==> src/rtl/hedios_rx_deframer.sv <==
// hedios_rx_deframer: assembles 1+4 byte Hedios packets from a UART byte stream into a show-ahead FIFO
// Ports: clk/rst (sync, active high); byte_valid/byte_data/byte_frame_err from the UART receiver;
//        pop_packet/packet_command/packet_data/queue_empty/queue_full/lost_data to the controller;
//        frame_drop_count counts discarded partial frames (saturating).
// Option: define HEDIOS_RX_CHECKSUM_EN for 6-byte frames whose last byte is the XOR of bytes 0..4.
module hedios_rx_deframer #(
  parameter int CLK_RATE       = 100_000_000,
  parameter int FIFO_DEPTH     = 16,
  parameter int TIMEOUT_CYCLES = 2000
) (
  input  logic        clk,
  input  logic        rst,
  input  logic        byte_valid,
  input  logic [7:0]  byte_data,
  input  logic        byte_frame_err,
  input  logic        pop_packet,
  output logic [7:0]  packet_command,
  output logic [31:0] packet_data,
  output logic        queue_empty,
  output logic        queue_full,
  output logic        lost_data,
  output logic [7:0]  frame_drop_count
);
  localparam int AW = $clog2(FIFO_DEPTH);
  localparam int CW = AW + 1;
  localparam int TW = $clog2(TIMEOUT_CYCLES + 1);
  localparam logic [CW-1:0] FULL = CW'(FIFO_DEPTH);
  localparam logic [TW-1:0] TMO_MAX = TW'(TIMEOUT_CYCLES - 1);
`ifdef HEDIOS_RX_CHECKSUM_EN
  localparam logic [2:0] LAST = 3'd5;
`else
  localparam logic [2:0] LAST = 3'd4;
`endif

  if (FIFO_DEPTH < 2 || (FIFO_DEPTH & (FIFO_DEPTH - 1)) != 0 || TIMEOUT_CYCLES < 1 || CLK_RATE < 1) begin : g_bad_params
    $error("hedios_rx_deframer: illegal parameters");
  end

  typedef enum logic [1:0] {IDLE, COLLECT, COMMIT} state_t;

  state_t          r_state, w_next;
  logic [2:0]      r_idx;
  logic [TW-1:0]   r_tmo;
  logic [7:0]      r_cmd;
  logic [31:0]     r_data;
  logic [7:0]      r_drops;
  logic [39:0]     r_mem [FIFO_DEPTH];
  logic [39:0]     r_head;
  logic [AW-1:0]   r_wp, r_rp;
  logic [CW-1:0]   r_cnt;
  logic            r_lost;
  logic            w_good, w_bad, w_tmo, w_chk_ok;
  logic            w_load, w_shift, w_drop;
  logic            w_commit, w_pop, w_full, w_wr;
  logic [39:0]     w_pkt;
  logic [AW-1:0]   w_rp_nx;

  assign w_good = byte_valid && !byte_frame_err;
  assign w_bad  = byte_valid && byte_frame_err;
  assign w_tmo  = !byte_valid && r_tmo == TMO_MAX;

`ifdef HEDIOS_RX_CHECKSUM_EN
  logic [7:0] r_chk;
  assign w_chk_ok = r_idx != LAST || byte_data == r_chk;
  always_ff @(posedge clk)
    r_chk <= rst ? 8'd0 : w_load ? byte_data : w_shift ? r_chk ^ byte_data : r_chk;
`else
  assign w_chk_ok = 1'b1;
`endif

  always_comb begin
    w_next  = r_state;
    w_load  = 1'b0;
    w_shift = 1'b0;
    w_drop  = 1'b0;
    if (r_state == COLLECT) begin
      if (w_bad || w_tmo) begin
        w_next = IDLE;
        w_drop = 1'b1;
      end else if (w_good) begin
        w_shift = r_idx <= 3'd4;
        w_next  = r_idx != LAST ? COLLECT : w_chk_ok ? COMMIT : IDLE;
        w_drop  = !w_chk_ok;
      end
    end else begin
      // COMMIT behaves like IDLE on input so a byte arriving during the write starts the next frame
      w_load = w_good;
      w_next = w_good ? COLLECT : IDLE;
    end
  end

  always_ff @(posedge clk) begin
    if (rst) begin
      r_state <= IDLE;
      r_idx   <= 3'd0;
      r_tmo   <= '0;
      r_cmd   <= 8'd0;
      r_data  <= 32'd0;
      r_drops <= 8'd0;
    end else begin
      r_state <= w_next;
      r_idx   <= w_load ? 3'd1 : w_shift ? r_idx + 3'd1 : r_idx;
      r_cmd   <= w_load ? byte_data : r_cmd;
      r_data  <= w_shift ? {r_data[23:0], byte_data} : r_data;
      r_tmo   <= (r_state == COLLECT && !byte_valid) ? r_tmo + TW'(1) : '0;
      r_drops <= (w_drop && r_drops != 8'hFF) ? r_drops + 8'd1 : r_drops;
    end
  end

  assign w_commit = r_state == COMMIT;
  assign w_pop    = pop_packet && r_cnt != '0;
  assign w_full   = r_cnt == FULL;
  assign w_wr     = w_commit && (!w_full || w_pop);
  assign w_pkt    = {r_cmd, r_data};
  assign w_rp_nx  = r_rp + AW'(1);

  always_ff @(posedge clk)
    if (w_wr) r_mem[r_wp] <= w_pkt;

  always_ff @(posedge clk) begin
    if (rst) begin
      r_wp   <= '0;
      r_rp   <= '0;
      r_cnt  <= '0;
      r_lost <= 1'b0;
      r_head <= 40'd0;
    end else begin
      r_wp   <= w_wr ? r_wp + AW'(1) : r_wp;
      r_rp   <= w_pop ? w_rp_nx : r_rp;
      r_cnt  <= r_cnt + CW'(w_wr) - CW'(w_pop);
      r_lost <= r_lost || (w_commit && !w_wr);
      // head tracks the packet that will be at the read pointer after this cycle
      r_head <= (w_wr && (r_cnt == '0 || (w_pop && r_cnt == CW'(1)))) ? w_pkt :
                (w_pop && r_cnt != CW'(1)) ? r_mem[w_rp_nx] : r_head;
    end
  end

  assign packet_command   = r_head[39:32];
  assign packet_data      = r_head[31:0];
  assign queue_empty      = r_cnt == '0;
  assign queue_full       = w_full;
  assign lost_data        = r_lost;
  assign frame_drop_count = r_drops;
endmodule

==> config.mk <==
export PLATFORM = asap7
export DESIGN_NAME = hedios_rx_deframer
export DESIGN_NICKNAME = d
export VERILOG_FILES = /design/src/rtl/hedios_rx_deframer.sv
export SDC_FILE = /design/constraint.sdc
export NUM_CORES = 1
export LEC_CHECK = 0
export BUFFER_PORTS_ARGS = -buffer_cell BUFx4_ASAP7_75t_R
export CAP_MARGIN = 25
export CORE_UTILIZATION = 40
export CORNER = BC
export DETAILED_ROUTE_END_ITERATION = 8
export SLEW_MARGIN = 15
export SYNTH_ARGS = -nofsm -noshare
export SYNTH_HDL_FRONTEND = slang
export SYNTH_SLANG_ARGS = --single-unit
==> constraint.sdc <==
# times in ps, capacitances in fF
create_clock -name clk -period 400 [get_ports clk]
set_clock_uncertainty 15 [all_clocks]
set_input_delay 20 -clock clk [delete_from_list [all_inputs] [get_ports clk]]
set_output_delay 20 -clock clk [all_outputs]
set_load 5 [all_outputs]
==> asap7_excerpts/config.mk <==
# Excerpt of asap7/config.mk
# The design's config.mk overrides what is set with ?=.
export DONT_USE_CELLS          = *x1p*_ASAP7* *xp*_ASAP7*
export DONT_USE_CELLS          += SDF* ICG*
export IO_PLACER_H             ?= M4
export IO_PLACER_V             ?= M5
export PLACE_DENSITY ?= 0.60
export MIN_ROUTING_LAYER       ?= M2
export MIN_CLK_ROUTING_LAYER   ?= M4
export MAX_ROUTING_LAYER       ?= M7
==> asap7_excerpts/tech.lef <==
# Excerpt of asap7/lef/asap7_tech_1x_201209.lef
LAYER M2
  TYPE ROUTING ;
  DIRECTION HORIZONTAL ;
  WIDTH 0.018 ;
  PITCH 0.045 0.036 ;
END M2
LAYER M3
  TYPE ROUTING ;
  DIRECTION VERTICAL ;
  PITCH 0.036 ;
  WIDTH 0.018 ;
END M3
LAYER M4
  TYPE ROUTING ;
  DIRECTION HORIZONTAL ;
  PITCH 0.048 ;
  WIDTH 0.024 ;
END M4
LAYER M5
  TYPE ROUTING ;
  DIRECTION VERTICAL ;
  PITCH 0.048 ;
  WIDTH 0.024 ;
END M5
LAYER M6
  TYPE ROUTING ;
  DIRECTION HORIZONTAL ;
  PITCH 0.064 ;
  WIDTH 0.032 ;
END M6
LAYER M7
  TYPE ROUTING ;
  DIRECTION VERTICAL ;
  PITCH 0.064 ;
  WIDTH 0.032 ;
  TYPE ROUTING ;
  DIRECTION VERTICAL ;
END M7
# Excerpt of asap7/lef/asap7sc7p5t_28_R_1x_220121a.lef
SITE asap7sc7p5t
  CLASS CORE ;
  SIZE 0.054 BY 0.270 ;
END asap7sc7p5t
==> asap7_excerpts/setRC.tcl <==
# Excerpt of asap7/setRC.tcl
# Resistance in kohm and capacitance in fF, per um of wire. Final timing uses extracted values instead.
set_layer_rc -layer M2 -resistance 4.62311E-02 -capacitance 1.84542E-01
set_layer_rc -layer M3 -resistance 3.63251E-02 -capacitance 1.53955E-01
set_layer_rc -layer M4 -resistance 2.03083E-02 -capacitance 1.89434E-01
set_layer_rc -layer M5 -resistance 1.93005E-02 -capacitance 1.71593E-01
set_layer_rc -layer M6 -resistance 1.18619E-02 -capacitance 1.76146E-01
set_layer_rc -layer M7 -resistance 1.25311E-02 -capacitance 1.47030E-01
set_wire_rc -signal -resistance 3.23151E-02 -capacitance 1.73323E-01
set_wire_rc -clock -resistance 5.13971E-02 -capacitance 1.44549E-01
==> asap7_excerpts/cells.lib <==
/* An excerpt, not the whole library; the values are those that the flow read. Cells: for some kinds
   of gate, the type with the most instances after synthesis of the first run. Some cells of the
   worst setup path after layout of the first run are included. Some of that path's arcs have their
   delay table, in full. Of an arc's conditions, only those that set its delay on the path are kept.
   The other tables are samples, cut to their first index points. All files have the units and
   conditions of the first. Other cells, attributes and tables are omitted. */
/* asap7/lib/NLDM/asap7sc7p5t_AO_RVT_FF_nldm_211120.lib.gz */
library (asap7sc7p5t_AO_RVT_FF_nldm_211120) {
  delay_model : table_lookup;
  capacitive_load_unit (1,ff);
  leakage_power_unit : "1pW";
  time_unit : "1ps";
  voltage_unit : "1V";
  nom_temperature : 0;
  nom_voltage : 0.77;
  operating_conditions (PVT_0P77V_0C) {
    process : 1;
    temperature : 0;
    voltage : 0.77;
  }
  lu_table_template (delay_template_7x7_x1) {
    variable_1 : input_net_transition;
    variable_2 : total_output_net_capacitance;
  }
  cell (AO32x1_ASAP7_75t_R) {
    area : 0.11664;
    pin (Y) {
      direction : output;
      function : "(A1 * A2 * A3) + (B1 * B2)";
      timing () {
        related_pin : "A2";
        timing_sense : positive_unate;
        timing_type : combinational;
        when : "(A1 * A3 * !B1 * !B2)";
        cell_rise (delay_template_7x7_x1) {
          index_1 ("5, 10, 20, 40, 80, 160, 320");
          index_2 ("0.72, 1.44, 2.88, 5.76, 11.52, 23.04, 46.08");
          values ( \
            "16.8222, 19.3459, 23.7142, 31.6409, 46.882, 77.0978, 137.395", \
            "17.8329, 20.3579, 24.7239, 32.6523, 47.8959, 78.1151, 138.413", \
            "19.8181, 22.3486, 26.7208, 34.64, 49.8944, 80.1098, 140.404", \
            "22.7385, 25.3188, 29.7577, 37.7795, 53.0763, 83.2973, 143.608", \
            "26.8593, 29.4885, 33.9669, 42.0048, 57.391, 87.7325, 148.062", \
            "31.8453, 34.6522, 39.2447, 47.2546, 62.6536, 93.0044, 153.536", \
            "37.2865, 40.4176, 45.3549, 53.6382, 69.0748, 99.3713, 159.874" \
          );
        }
      }
    }
    pin (A1) {
      direction : input;
      capacitance : 0.555933;
      rise_capacitance : 0.551033;
      fall_capacitance : 0.555933;
    }
    pin (A2) {
      direction : input;
      capacitance : 0.469737;
      rise_capacitance : 0.469737;
      fall_capacitance : 0.466388;
    }
    pin (A3) {
      direction : input;
      capacitance : 0.517448;
      rise_capacitance : 0.517448;
      fall_capacitance : 0.513832;
    }
    pin (B1) {
      direction : input;
      capacitance : 0.485909;
      rise_capacitance : 0.485159;
      fall_capacitance : 0.485909;
    }
    pin (B2) {
      direction : input;
      capacitance : 0.443089;
      rise_capacitance : 0.443089;
      fall_capacitance : 0.437955;
    }
  }
  cell (AOI21x1_ASAP7_75t_R) {
    area : 0.11664;
    leakage_power () {
      value : 80.7926;
    }
    pin (Y) {
      direction : output;
      function : "(!A1 * !B) + (!A2 * !B)";
    }
    pin (A1) {
      direction : input;
      capacitance : 1.23979;
      rise_capacitance : 1.22328;
      fall_capacitance : 1.23979;
    }
    pin (A2) {
      direction : input;
      capacitance : 1.08977;
      rise_capacitance : 1.08884;
      fall_capacitance : 1.08977;
    }
    pin (B) {
      direction : input;
      capacitance : 1.24162;
      rise_capacitance : 1.24162;
      fall_capacitance : 1.23913;
    }
  }
}
/* asap7/lib/NLDM/asap7sc7p5t_OA_RVT_FF_nldm_211120.lib.gz */
library (asap7sc7p5t_OA_RVT_FF_nldm_211120) {
  power_lut_template (power_template_7x7_x1) {
    variable_1 : input_transition_time;
    variable_2 : total_output_net_capacitance;
  }
  cell (OA21x2_ASAP7_75t_R) {
    area : 0.10206;
    leakage_power () {
      value : 118.393;
    }
    pin (Y) {
      direction : output;
      function : "(A1 * B) + (A2 * B)";
      internal_power () {
        related_pin : "B";
        when : "(!A1 * A2)";
        rise_power (power_template_7x7_x1) {
          index_1 ("5, 10, 20");
          index_2 ("1.44, 2.88, 5.76");
          values ( \
            "0.2211, 0.231332, 0.242734", \
            "0.215092, 0.224645, 0.236653", \
            "0.210249, 0.217085, 0.221296" \
          );
        }
      }
    }
    pin (A1) {
      direction : input;
      capacitance : 0.618357;
      rise_capacitance : 0.61012;
      fall_capacitance : 0.618357;
    }
    pin (A2) {
      direction : input;
      capacitance : 0.64849;
      rise_capacitance : 0.64849;
      fall_capacitance : 0.648421;
    }
    pin (B) {
      direction : input;
      capacitance : 0.636321;
      rise_capacitance : 0.636321;
      fall_capacitance : 0.629252;
    }
  }
}
/* asap7/lib/NLDM/asap7sc7p5t_SIMPLE_RVT_FF_nldm_211120.lib.gz */
library (asap7sc7p5t_SIMPLE_RVT_FF_nldm_250407) {
  lu_table_template (delay_template_7x7) {
    variable_1 : input_net_transition;
    variable_2 : total_output_net_capacitance;
  }
  cell (AND2x2_ASAP7_75t_R) {
    area : 0.08748;
    cell_leakage_power : 91.3895;
    leakage_power () {
      value : 91.3895;
    }
    pin (Y) {
      direction : output;
      function : "(A * B)";
    }
    pin (A) {
      direction : input;
      capacitance : 0.565527;
      rise_capacitance : 0.565527;
      fall_capacitance : 0.554236;
    }
    pin (B) {
      direction : input;
      capacitance : 0.577011;
      rise_capacitance : 0.576139;
      fall_capacitance : 0.577011;
    }
  }
  cell (NAND2x1_ASAP7_75t_R) {
    area : 0.08748;
    pin (Y) {
      direction : output;
      function : "(!A) + (!B)";
      timing () {
        related_pin : "B";
        timing_sense : negative_unate;
        timing_type : combinational;
        cell_rise (delay_template_7x7) {
          index_1 ("5, 10, 20, 40, 80, 160, 320");
          index_2 ("0.72, 1.44, 2.88, 5.76, 11.52, 23.04, 46.08");
          values ( \
            "6.22961, 8.31209, 12.2772, 19.9626, 35.14, 65.3641, 125.764", \
            "7.80387, 9.91639, 13.8902, 21.6295, 36.8554, 67.1283, 127.512", \
            "10.0462, 12.84, 17.2648, 25.0184, 40.2995, 70.6058, 131.058", \
            "13.3297, 16.99, 22.7989, 31.8865, 47.2529, 77.6117, 138.115", \
            "18.2496, 23.0692, 30.6842, 42.7136, 61.0688, 91.7357, 152.261", \
            "25.8527, 32.0535, 42.1948, 58.0262, 82.2779, 119.461, 180.477", \
            "38.1517, 46.3585, 59.5284, 80.5217, 112.785, 161.697, 236.168" \
          );
        }
      }
    }
    pin (A) {
      direction : input;
      capacitance : 1.07898;
      rise_capacitance : 1.07898;
      fall_capacitance : 1.04531;
    }
    pin (B) {
      direction : input;
      capacitance : 1.08055;
      rise_capacitance : 1.07894;
      fall_capacitance : 1.08055;
    }
  }
}
/* asap7/lib/NLDM/asap7sc7p5t_SEQ_RVT_FF_nldm_220123.lib */
library (asap7sc7p5t_SEQ_RVT_FF_nldm_220123) {
  power_lut_template (passive_power_template_7x1) {
    variable_1 : input_transition_time;
  }
  cell (DFFHQNx1_ASAP7_75t_R) {
    area : 0.2916;
    leakage_power () {
      value : 150.698;
    }
    pin (QN) {
      direction : output;
      function : "IQN";
    }
    pin (CLK) {
      direction : input;
      capacitance : 0.52201;
      rise_capacitance : 0.517449;
      fall_capacitance : 0.52201;
      internal_power () {
        when : "(!D * !QN)";
        fall_power (passive_power_template_7x1) {
          index_1 ("5, 10, 20");
          values ( \
            "0.729938, 0.724046, 0.718802" \
          );
        }
      }
    }
    pin (D) {
      direction : input;
      capacitance : 0.62135;
      rise_capacitance : 0.62135;
      fall_capacitance : 0.619256;
    }
    ff (IQN,IQNN) {
      clocked_on : "CLK";
      next_state : "!D";
    }
  }
}
## Cells and area after synthesis of the first run, for the excerpt's cell types

Instances and area:

| cell | count | area (um^2) |
|---|---|---|
| DFFHQNx1 | 758 | 221.033 |
| OA21x2 | 495 | 50.520 |
| AND2x2 | 392 | 34.292 |
| AOI21x1 | 369 | 43.040 |
| NAND2x1 | 364 | 31.843 |
| AO32x1 | 26 | 3.033 |
| other types (35) | 1152 | 110.589 |
| all cells | 3556 | 494.349 |

## Cell delays on the worst setup path of the routed design of the first run

Extracted parasitics: loads include the wires, and delays are computed at the effective capacitance, not at the whole load.

- Path type: reg-to-reg
- Launch clock arrival: 77.7 ps

Arcs:

| cell | timing arc | transitions | input wire delay (ps) | input transition (ps) | load capacitance (fF) | arc delay (ps) |
|---|---|---|---|---|---|---|
| DFFHQNx3 | CLK -> QN | rise -> fall | 0.0 | 13.8 | 29.61 | 82.1 |
| BUFx6f | A -> Y | fall -> fall | 2.6 | 72.0 | 61.87 | 30.4 |
| AND2x2 | A -> Y | fall -> fall | 98.3 | 310.1 | 0.70 | 56.8 |
| AO21x1 | B -> Y | fall -> fall | 0.1 | 12.8 | 0.70 | 16.6 |
| OA222x2 | C1 -> Y | fall -> fall | 0.1 | 8.8 | 1.42 | 23.8 |
| NAND2x1 | B -> Y | fall -> rise | 0.2 | 10.7 | 0.79 | 8.1 |
| AO32x1 | A2 -> Y | rise -> rise | 0.1 | 24.0 | 0.81 | 20.7 |
| AO21x1 | B -> Y | rise -> rise | 0.0 | 11.6 | 0.73 | 12.2 |

- Arrival: 429.7 ps
- Data required time: 449.0 ps
- Slack: 19.3 ps

==> run_results.csv, run 1 <==
group,metric,value,unit
run_status,status,"finished, violations left",
run_status,violations,"max-slew violations",
place,hpwl,7.553,mm
yosys,synthTopCellsByArea,"DFFHQNx1, OA21x2, AOI21x1",
pwr,switchingPower,2.296,mW
place,dpl_cell_area,494.6,sq um
yosys,netlist_area,494.3,sq um
critical_path,critPathLaunch,"r_rp[1]",
detailed_routing,wl_m4,1.080,mm
critical_path,max_stage_delay,82,ps
detailed_routing,postRouteAntennaNets,0,
global_routing,grt_overflow,0,
detailed_routing,dr_total_vias,33100,
critical_path,worst_setup_path_start_kind,"flop",
yosys,synth_nets,3570,
detailed_routing,wl_m2,5.435,mm
detailed_routing,drtIter0Drc,652,
clock_network,clock_sinks,758,
yosys,synth_xor_xnor_area_share,0.5250,%
yosys,synthAdderAreaFrac,0.04129,%
sta,timing.setup.tns,0,ps
floorplan,dieArea,1380,sq um
yosys,synth.most_common_cell,"DFFHQNx1",
pwr,p_leak,369.3,nW
pwr,power.internal,5.356,mW
pwr,power_frac_clock,28.6,%
finish,stdcell_area,515.9,sq um
yosys,yosys.area_share.simple,16.76,%
yosys,synth_cell_types,41,
finish,final_nets,3489,
floorplan,die_w,37.15,microns
detailed_routing,dr_wl_m3,5.838,mm
clock_network,clk_pin_slew_worst_paths,14,ps
detailed_routing,dr.max_layer_used,"M5",
finish,area_growth,4.368,%
sta,finalCriticalPeriod,380.7,ps
critical_path,critPathRequiredTime,449,ps
critical_path,end_kind,"flop",
pwr,p_seq_share,40.9,%
clock_network,tritoncts,"done",
yosys,synth.avg_cell_area,0.1390,sq um
floorplan,row_count,129,
clock_network,clockBufferDepth,3,
sta,rsz0062_at_grt,"no",
critical_path,slowest_stage,"DFFHQNx3",
place,io_buffer_count,63,
pwr,power,7.652,mW
floorplan,start_util,40.44,%
global_routing,grt_pass1_vias,28420,
run,maxCapViolCount,0,
detailed_routing,wl_per_cell,3.277,microns
critical_path,critical_path.cell_chain,"BUFx6f, AND2x2, AO21x1, OA222x2, NAND2x1, AO32x1, AO21x1",
critical_path,timing.rr.start,"r_rp[1]",
sta,slew_viol_final,16,
critical_path,crit_top_cell,"AO21x1",
yosys,synth_seq_cells,758,
yosys,synth_top_cell_by_area,"DFFHQNx1",
floorplan,core_area,1223,sq um
yosys,yosysSeqAreaShare,44.71,%
yosys,synth_comb_area_leader,"compound AO/OA/AOI/OAI gates",
place,routabilityCongestion,0.5630,
detailed_routing,drc,0,
clock_network,cts-root-buf,"BUFx8",
global_routing,grt_pass1_wl,18.01,mm
sta,relSlewSlack,-3.099,%
sta,worstMarginPinSlew,329.9,ps
yosys,ys.flop_type,"DFFHQNx1",
sta,fin_ws,19.30,ps
floorplan,die_y,37.15,microns
finish,diodes,0,
pwr,switching_share,30.00,%
sta,final.period_utilization,95.17,%
detailed_routing,routed_wl,12.54,mm
detailed_routing,via_per_inst,8.650,
clock_network,clock_latency,79,ps
yosys,ys.warnings.count,1,
critical_path,path_max_fanout,73,
hold_path,hold_class,"input pin to flop",
yosys,async_flop_share,0,%
sta,setup_viol,0,
critical_path,crit_type,"flop to flop",
global_routing,grt_max_degree,82,
pwr,power_density,14830,nW/um^2
clock_network,cts_buffers,39,
sta,fmax,2627,MHz
hold_path,worstHoldStart,"byte_data[2]",
detailed_routing,first_pass_iters,4,
yosys,synth_top_area_share,44.71,%
floorplan,io_pins,64,
yosys,synthCells,3556,
clock_network,htree_levels,2,
yosys,synthTopCellsByCount,"DFFHQNx1, OA21x2, AND2x2",
finish,drive_gt1_share,38.42,%
global_routing,grt_util_all_layers,10.57,%
pwr,irDropWorstVdd,6.826,mV
pwr,pwr-share-comb,30.5,%
yosys,synth-compound-area-share,31.64,%
critical_path,arrival,430,ps
sta,final_hold_viol_count,0,
place,post-place-ws,79.58,ps
-- kinds of logic after synthesis --
| logic type | after synthesis |
|---|---|
| compound gates | 1397 |
| buf+inv | 451 |
| simple gates | 933 |
| xor+xnor | 16 |
| flops | 758 |
| fa+ha+maj | 1 |
-- metrics by stage --
stage          hold slack (ps)  util (%)  std cells
3_3_place_gp             19.81     40.46       3697
3_5_place_dp             20.09     40.46       3697
2_1_floorplan            16.08         -       3556
5_1_grt                  2.994     42.20       3826
6_report                 10.13     42.20       3826
4_1_cts                  1.107     42.20       3826
-- registers in the layout (all words and copies together), names as in the netlist, 5 cells and up --
| signal | cells |
|---|---|
| r_tmo | 11 |
| r_mem | 640 |
| r_head | 40 |
| r_cnt | 5 |
| frame_drop_count | 8 |
| r_data | 32 |
| r_cmd | 8 |
-- layer usage --
metal,GRT usage (%),vias up
M3,20.67,1783
M1,-,12050
M5,1.302,0
M2,27.61,19120
M7,0,-
M6,0,0
M4,1.912,142
-- layout make-up --
type	instances	area, sq um
Tap cell	323	9.419
Clock buffer	68	16.91
Sequential cell	758	221.1
Multi-Input combinational cell	2347	242.3
Timing Repair Buffer	221	21.36
Clock inverter	1	0.07290
Inverter	108	4.768
Fill cell	5695	706.6
-- path summary, 6_finish.rpt --
kind,endpoint,slack [ps],cells past startpoint
hold reg to reg,r_mem[10][17],20,1
hold / removal,r_data[2],10,6
setup / recovery,r_head[23],19,7
setup reg to reg,r_head[23],19,7
-- power by group through the flow --
stage | registers, mW | clock network [mW] | logic (mW)
floorplan | 3.16 | 0 | 1.94
global placement | 3.24 | 0 | 2.31
CTS | 3.14 | 2.20 | 2.32
finish | 3.13 | 2.19 | 2.33
global route | 3.14 | 2.27 | 2.42
detailed placement | 3.24 | 0 | 2.30
-- timing repair --
item                      CTS  global route
hold buffers               60             0
hold endpoints to repair   63             0
resized for setup           0             0
setup buffers               0             0
-- worst max-delay path, delay by kind of cell, from the launching register on --
kind,cells,cell delay (ps)
buf+inv,1,30
flops,1,82
compound gates,4,73
simple gates,2,65
-- cells in the final DEF, fill, tap and decap left out, types with 39 or more instances in the layout --
| cell | Yosys | final |
|---|---|---|
| BUFx2 | 301 | 66 |
| BUFx3 | 26 | 64 |
| AO21x1 | 165 | 165 |
| AND2x2 | 392 | 392 |
| OR3x1 | 43 | 39 |
| OAI21x1 | 49 | 49 |
| INVx1 | 107 | 105 |
| AO22x1 | 114 | 114 |
| OA21x2 | 495 | 495 |
| AOI21x1 | 369 | 369 |
| OA211x2 | 70 | 70 |
| NAND2x1 | 364 | 363 |
| DFFHQNx1 | 758 | 755 |
| BUFx4 | 0 | 63 |
Power figures use the tool's default switching activity.
==> inputs of run 2 (changes only) <==
ABC_AREA = 1   (was default)
==> run_results.csv, run 2 <==
group,metric,value,unit
yosys,ys.warnings.count,1,
floorplan,die_w,38.01,microns
detailed_routing,first_pass_iters,4,
floorplan,row_count,133,
global_routing,grt_pass1_vias,29320,
yosys,synth.most_common_cell,"DFFHQNx1",
place,io_buffer_count,63,
pwr,p_leak,364.3,nW
global_routing,grt_max_degree,61,
detailed_routing,routed_wl,12.55,mm
finish,largest_register_ffs,640,
global_routing,grt_util_all_layers,10.22,%
yosys,synth_top_cell_by_area,"DFFHQNx1",
finish,diodes,0,
clock_network,cts_buffers,41,
place,hpwl,7.752,mm
yosys,synth.avg_cell_area,0.1316,sq um
global_routing,grt_pass1_wl,18.19,mm
clock_network,clk_pin_slew_worst_paths,14,ps
finish,drive_gt1_share,27.78,%
critical_path,timing.rr.start,"r_cnt[1]",
critical_path,crit_type,"flop to flop",
clock_network,htree_levels,2,
sta,relSlewSlack,34.83,%
finish,final.fill_count,6295,
run_status,status,"finished clean",
yosys,synth_cell_types,40,
floorplan,io_pins,64,
critical_path,path_max_fanout,17,
sta,slew_viol_final,0,
yosys,synth_seq_cells,758,
yosys,synthTopCellsByCount,"DFFHQNx1, OA21x2, NOR2x1",
hold_path,worstHoldStart,"rst",
yosys,synth_top_area_share,42.62,%
detailed_routing,wl_per_cell,2.950,microns
critical_path,max_stage_delay,59,ps
finish,top_regs,"r_mem: 640 flops, r_head: 40 flops, r_data: 32 flops",
critical_path,critPathRequiredTime,445,ps
sta,final_hold_viol_count,0,
critical_path,critPathLaunch,"r_cnt[1]",
detailed_routing,drtIter0Drc,504,
clock_network,tritoncts,"done",
sta,worstMarginPinSlew,208.6,ps
yosys,yosysSeqAreaShare,42.62,%
clock_network,clock_latency,77,ps
floorplan,die_y,38.01,microns
place,post-place-ws,41.56,ps
finish,regMostFlops,"r_mem",
clock_network,cts-root-buf,"BUFx8",
run,maxCapViolCount,0,
finish,mostFrequentLayoutCells,"DFFHQNx1, OA21x2, NOR2x1, NAND2x1, INVx1",
detailed_routing,wl_m2,5.437,mm
sta,final.period_utilization,95.74,%
yosys,ys.flop_type,"DFFHQNx1",
finish,final_nets,3906,
critical_path,critical_path.cell_chain,"NAND2x2, NOR3x2, AOI21x1, NAND2x2, INVx3, NOR2x2, BUFx6f, NOR2x1, OAI21x1, AOI21x1",
sta,fin_ws,17.04,ps
sta,timing.setup.tns,0,ps
detailed_routing,postRouteAntennaNets,0,
detailed_routing,drc,0,
yosys,synthCells,3941,
detailed_routing,dr_wl_m3,6.099,mm
critical_path,arrival,428,ps
clock_network,clock_sinks,758,
yosys,async_flop_share,0,%
sta,setup_viol,0,
detailed_routing,dr_total_vias,34050,
sta,finalCriticalPeriod,383.0,ps
critical_path,worst_setup_path_start_kind,"flop",
critical_path,end_kind,"flop",
pwr,irDropWorstVdd,4.820,mV
floorplan,core_area,1291,sq um
pwr,power_density,14670,nW/um^2
floorplan,start_util,40.15,%
hold_path,hold_class,"input pin to flop",
critical_path,slowest_stage,"DFFHQNx1",
detailed_routing,wl_m4,856,microns
global_routing,grt_overflow,0,
place,routabilityCongestion,0.5563,
floorplan,dieArea,1444,sq um
finish,area_growth,4.282,%
yosys,synthTopCellsByArea,"DFFHQNx1, OA21x2, NOR2x1",
clock_network,cts_resized,0,
sta,fmax,2611,MHz
detailed_routing,via_per_inst,8.007,
clock_network,clockBufferDepth,3,
yosys,netlist_area,518.6,sq um
finish,final_common_cell,"DFFHQNx1",
yosys,synth_nets,3955,
sta,rsz0062_at_grt,"no",
-- run 2: worst paths after layout --
path                         endpoint  slack [ps]  cells past startpoint
hold / removal    frame_drop_count[7]           6                      5
setup / recovery           r_head[35]          17                     10
hold reg to reg              r_tmo[9]          22                      1
setup reg to reg           r_head[35]          17                     10
-- run 2: area by class of cell --
type	instances	area (sq um)	share of cell area, %
tap	333	9.710	1.796
multi-input combinational	2476	252.7	46.72
inverter	373	16.43	3.039
clock buffer	65	16.13	2.982
timing repair buffer	242	24.26	4.486
sequential	758	221.0	40.88
clock inverter	6	0.5395	0.09976
-- run 2: cells by family (layout without fill, tap and decap cells) --
kind of cell	count (synthesis)	in the layout	share of synthesized area [%]
buffers and inverters	707	686	8.710
adder cells (fa/ha/maj)	1	1	0.03936
XOR/XNOR	7	7	0.2165
AND/OR/NAND/NOR	1038	1038	17.97
flip-flops	758	758	42.62
AO/OA/AOI/OAI	1430	1430	30.44
-- run 2: metrics by stage --
| step | power [mW] | util (%) | instances | cell area, sq um | hold WS, ps |
|---|---|---|---|---|---|
| final | 7.933 | 41.87 | 4253 | 540.8 | 6.429 |
| after global routing | 8.134 | 41.87 | 4253 | 540.8 | 3.733 |
| after CTS | 7.951 | 41.87 | 4253 | 540.8 | 0.8867 |
| after detailed placement | 5.859 | 40.25 | 4123 | 519.8 | 22.03 |
| after global placement | 5.863 | 40.25 | 4123 | 519.8 | 21.72 |
| after floorplan | 5.360 | - | 3941 | 518.6 | 10.57 |
-- run 2: what timing repair did --
item / 4_1_cts / 5_1_grt
endpoints found under the hold margin: 61 / 0
setup buffers: 0 / 0
hold buffers: 59 / 0
-- run 2: report_power, final --
part           internal (mW)  switching, mW  total, mW  leakage (nW)
Combinational           1.02           1.70       2.72           240
Clock                   1.12           1.04       2.16          16.2
Sequential              3.00         0.0566       3.05           108
-- run 2: routing by layer --
metal | vias to the layer above | global-route usage, % | part of all wire [%]
M4 | 135 | 1.311 | 6.8
M5 | 0 | 1.171 | 1.2
M2 | 19600 | 26.09 | 43
M7 | - | 0 | 0
M3 | 1493 | 20.98 | 49
M1 | 12830 | - | -
M6 | 0 | 0 | 0
-- run 2: worst max-delay path, delay by kind of cell (launching register included) --
family | cells | cell delay [ps]
buffers and inverters | 2 | 57
AND/OR/NAND/NOR | 5 | 120
flip-flops | 1 | 59
AO/OA/AOI/OAI | 3 | 61
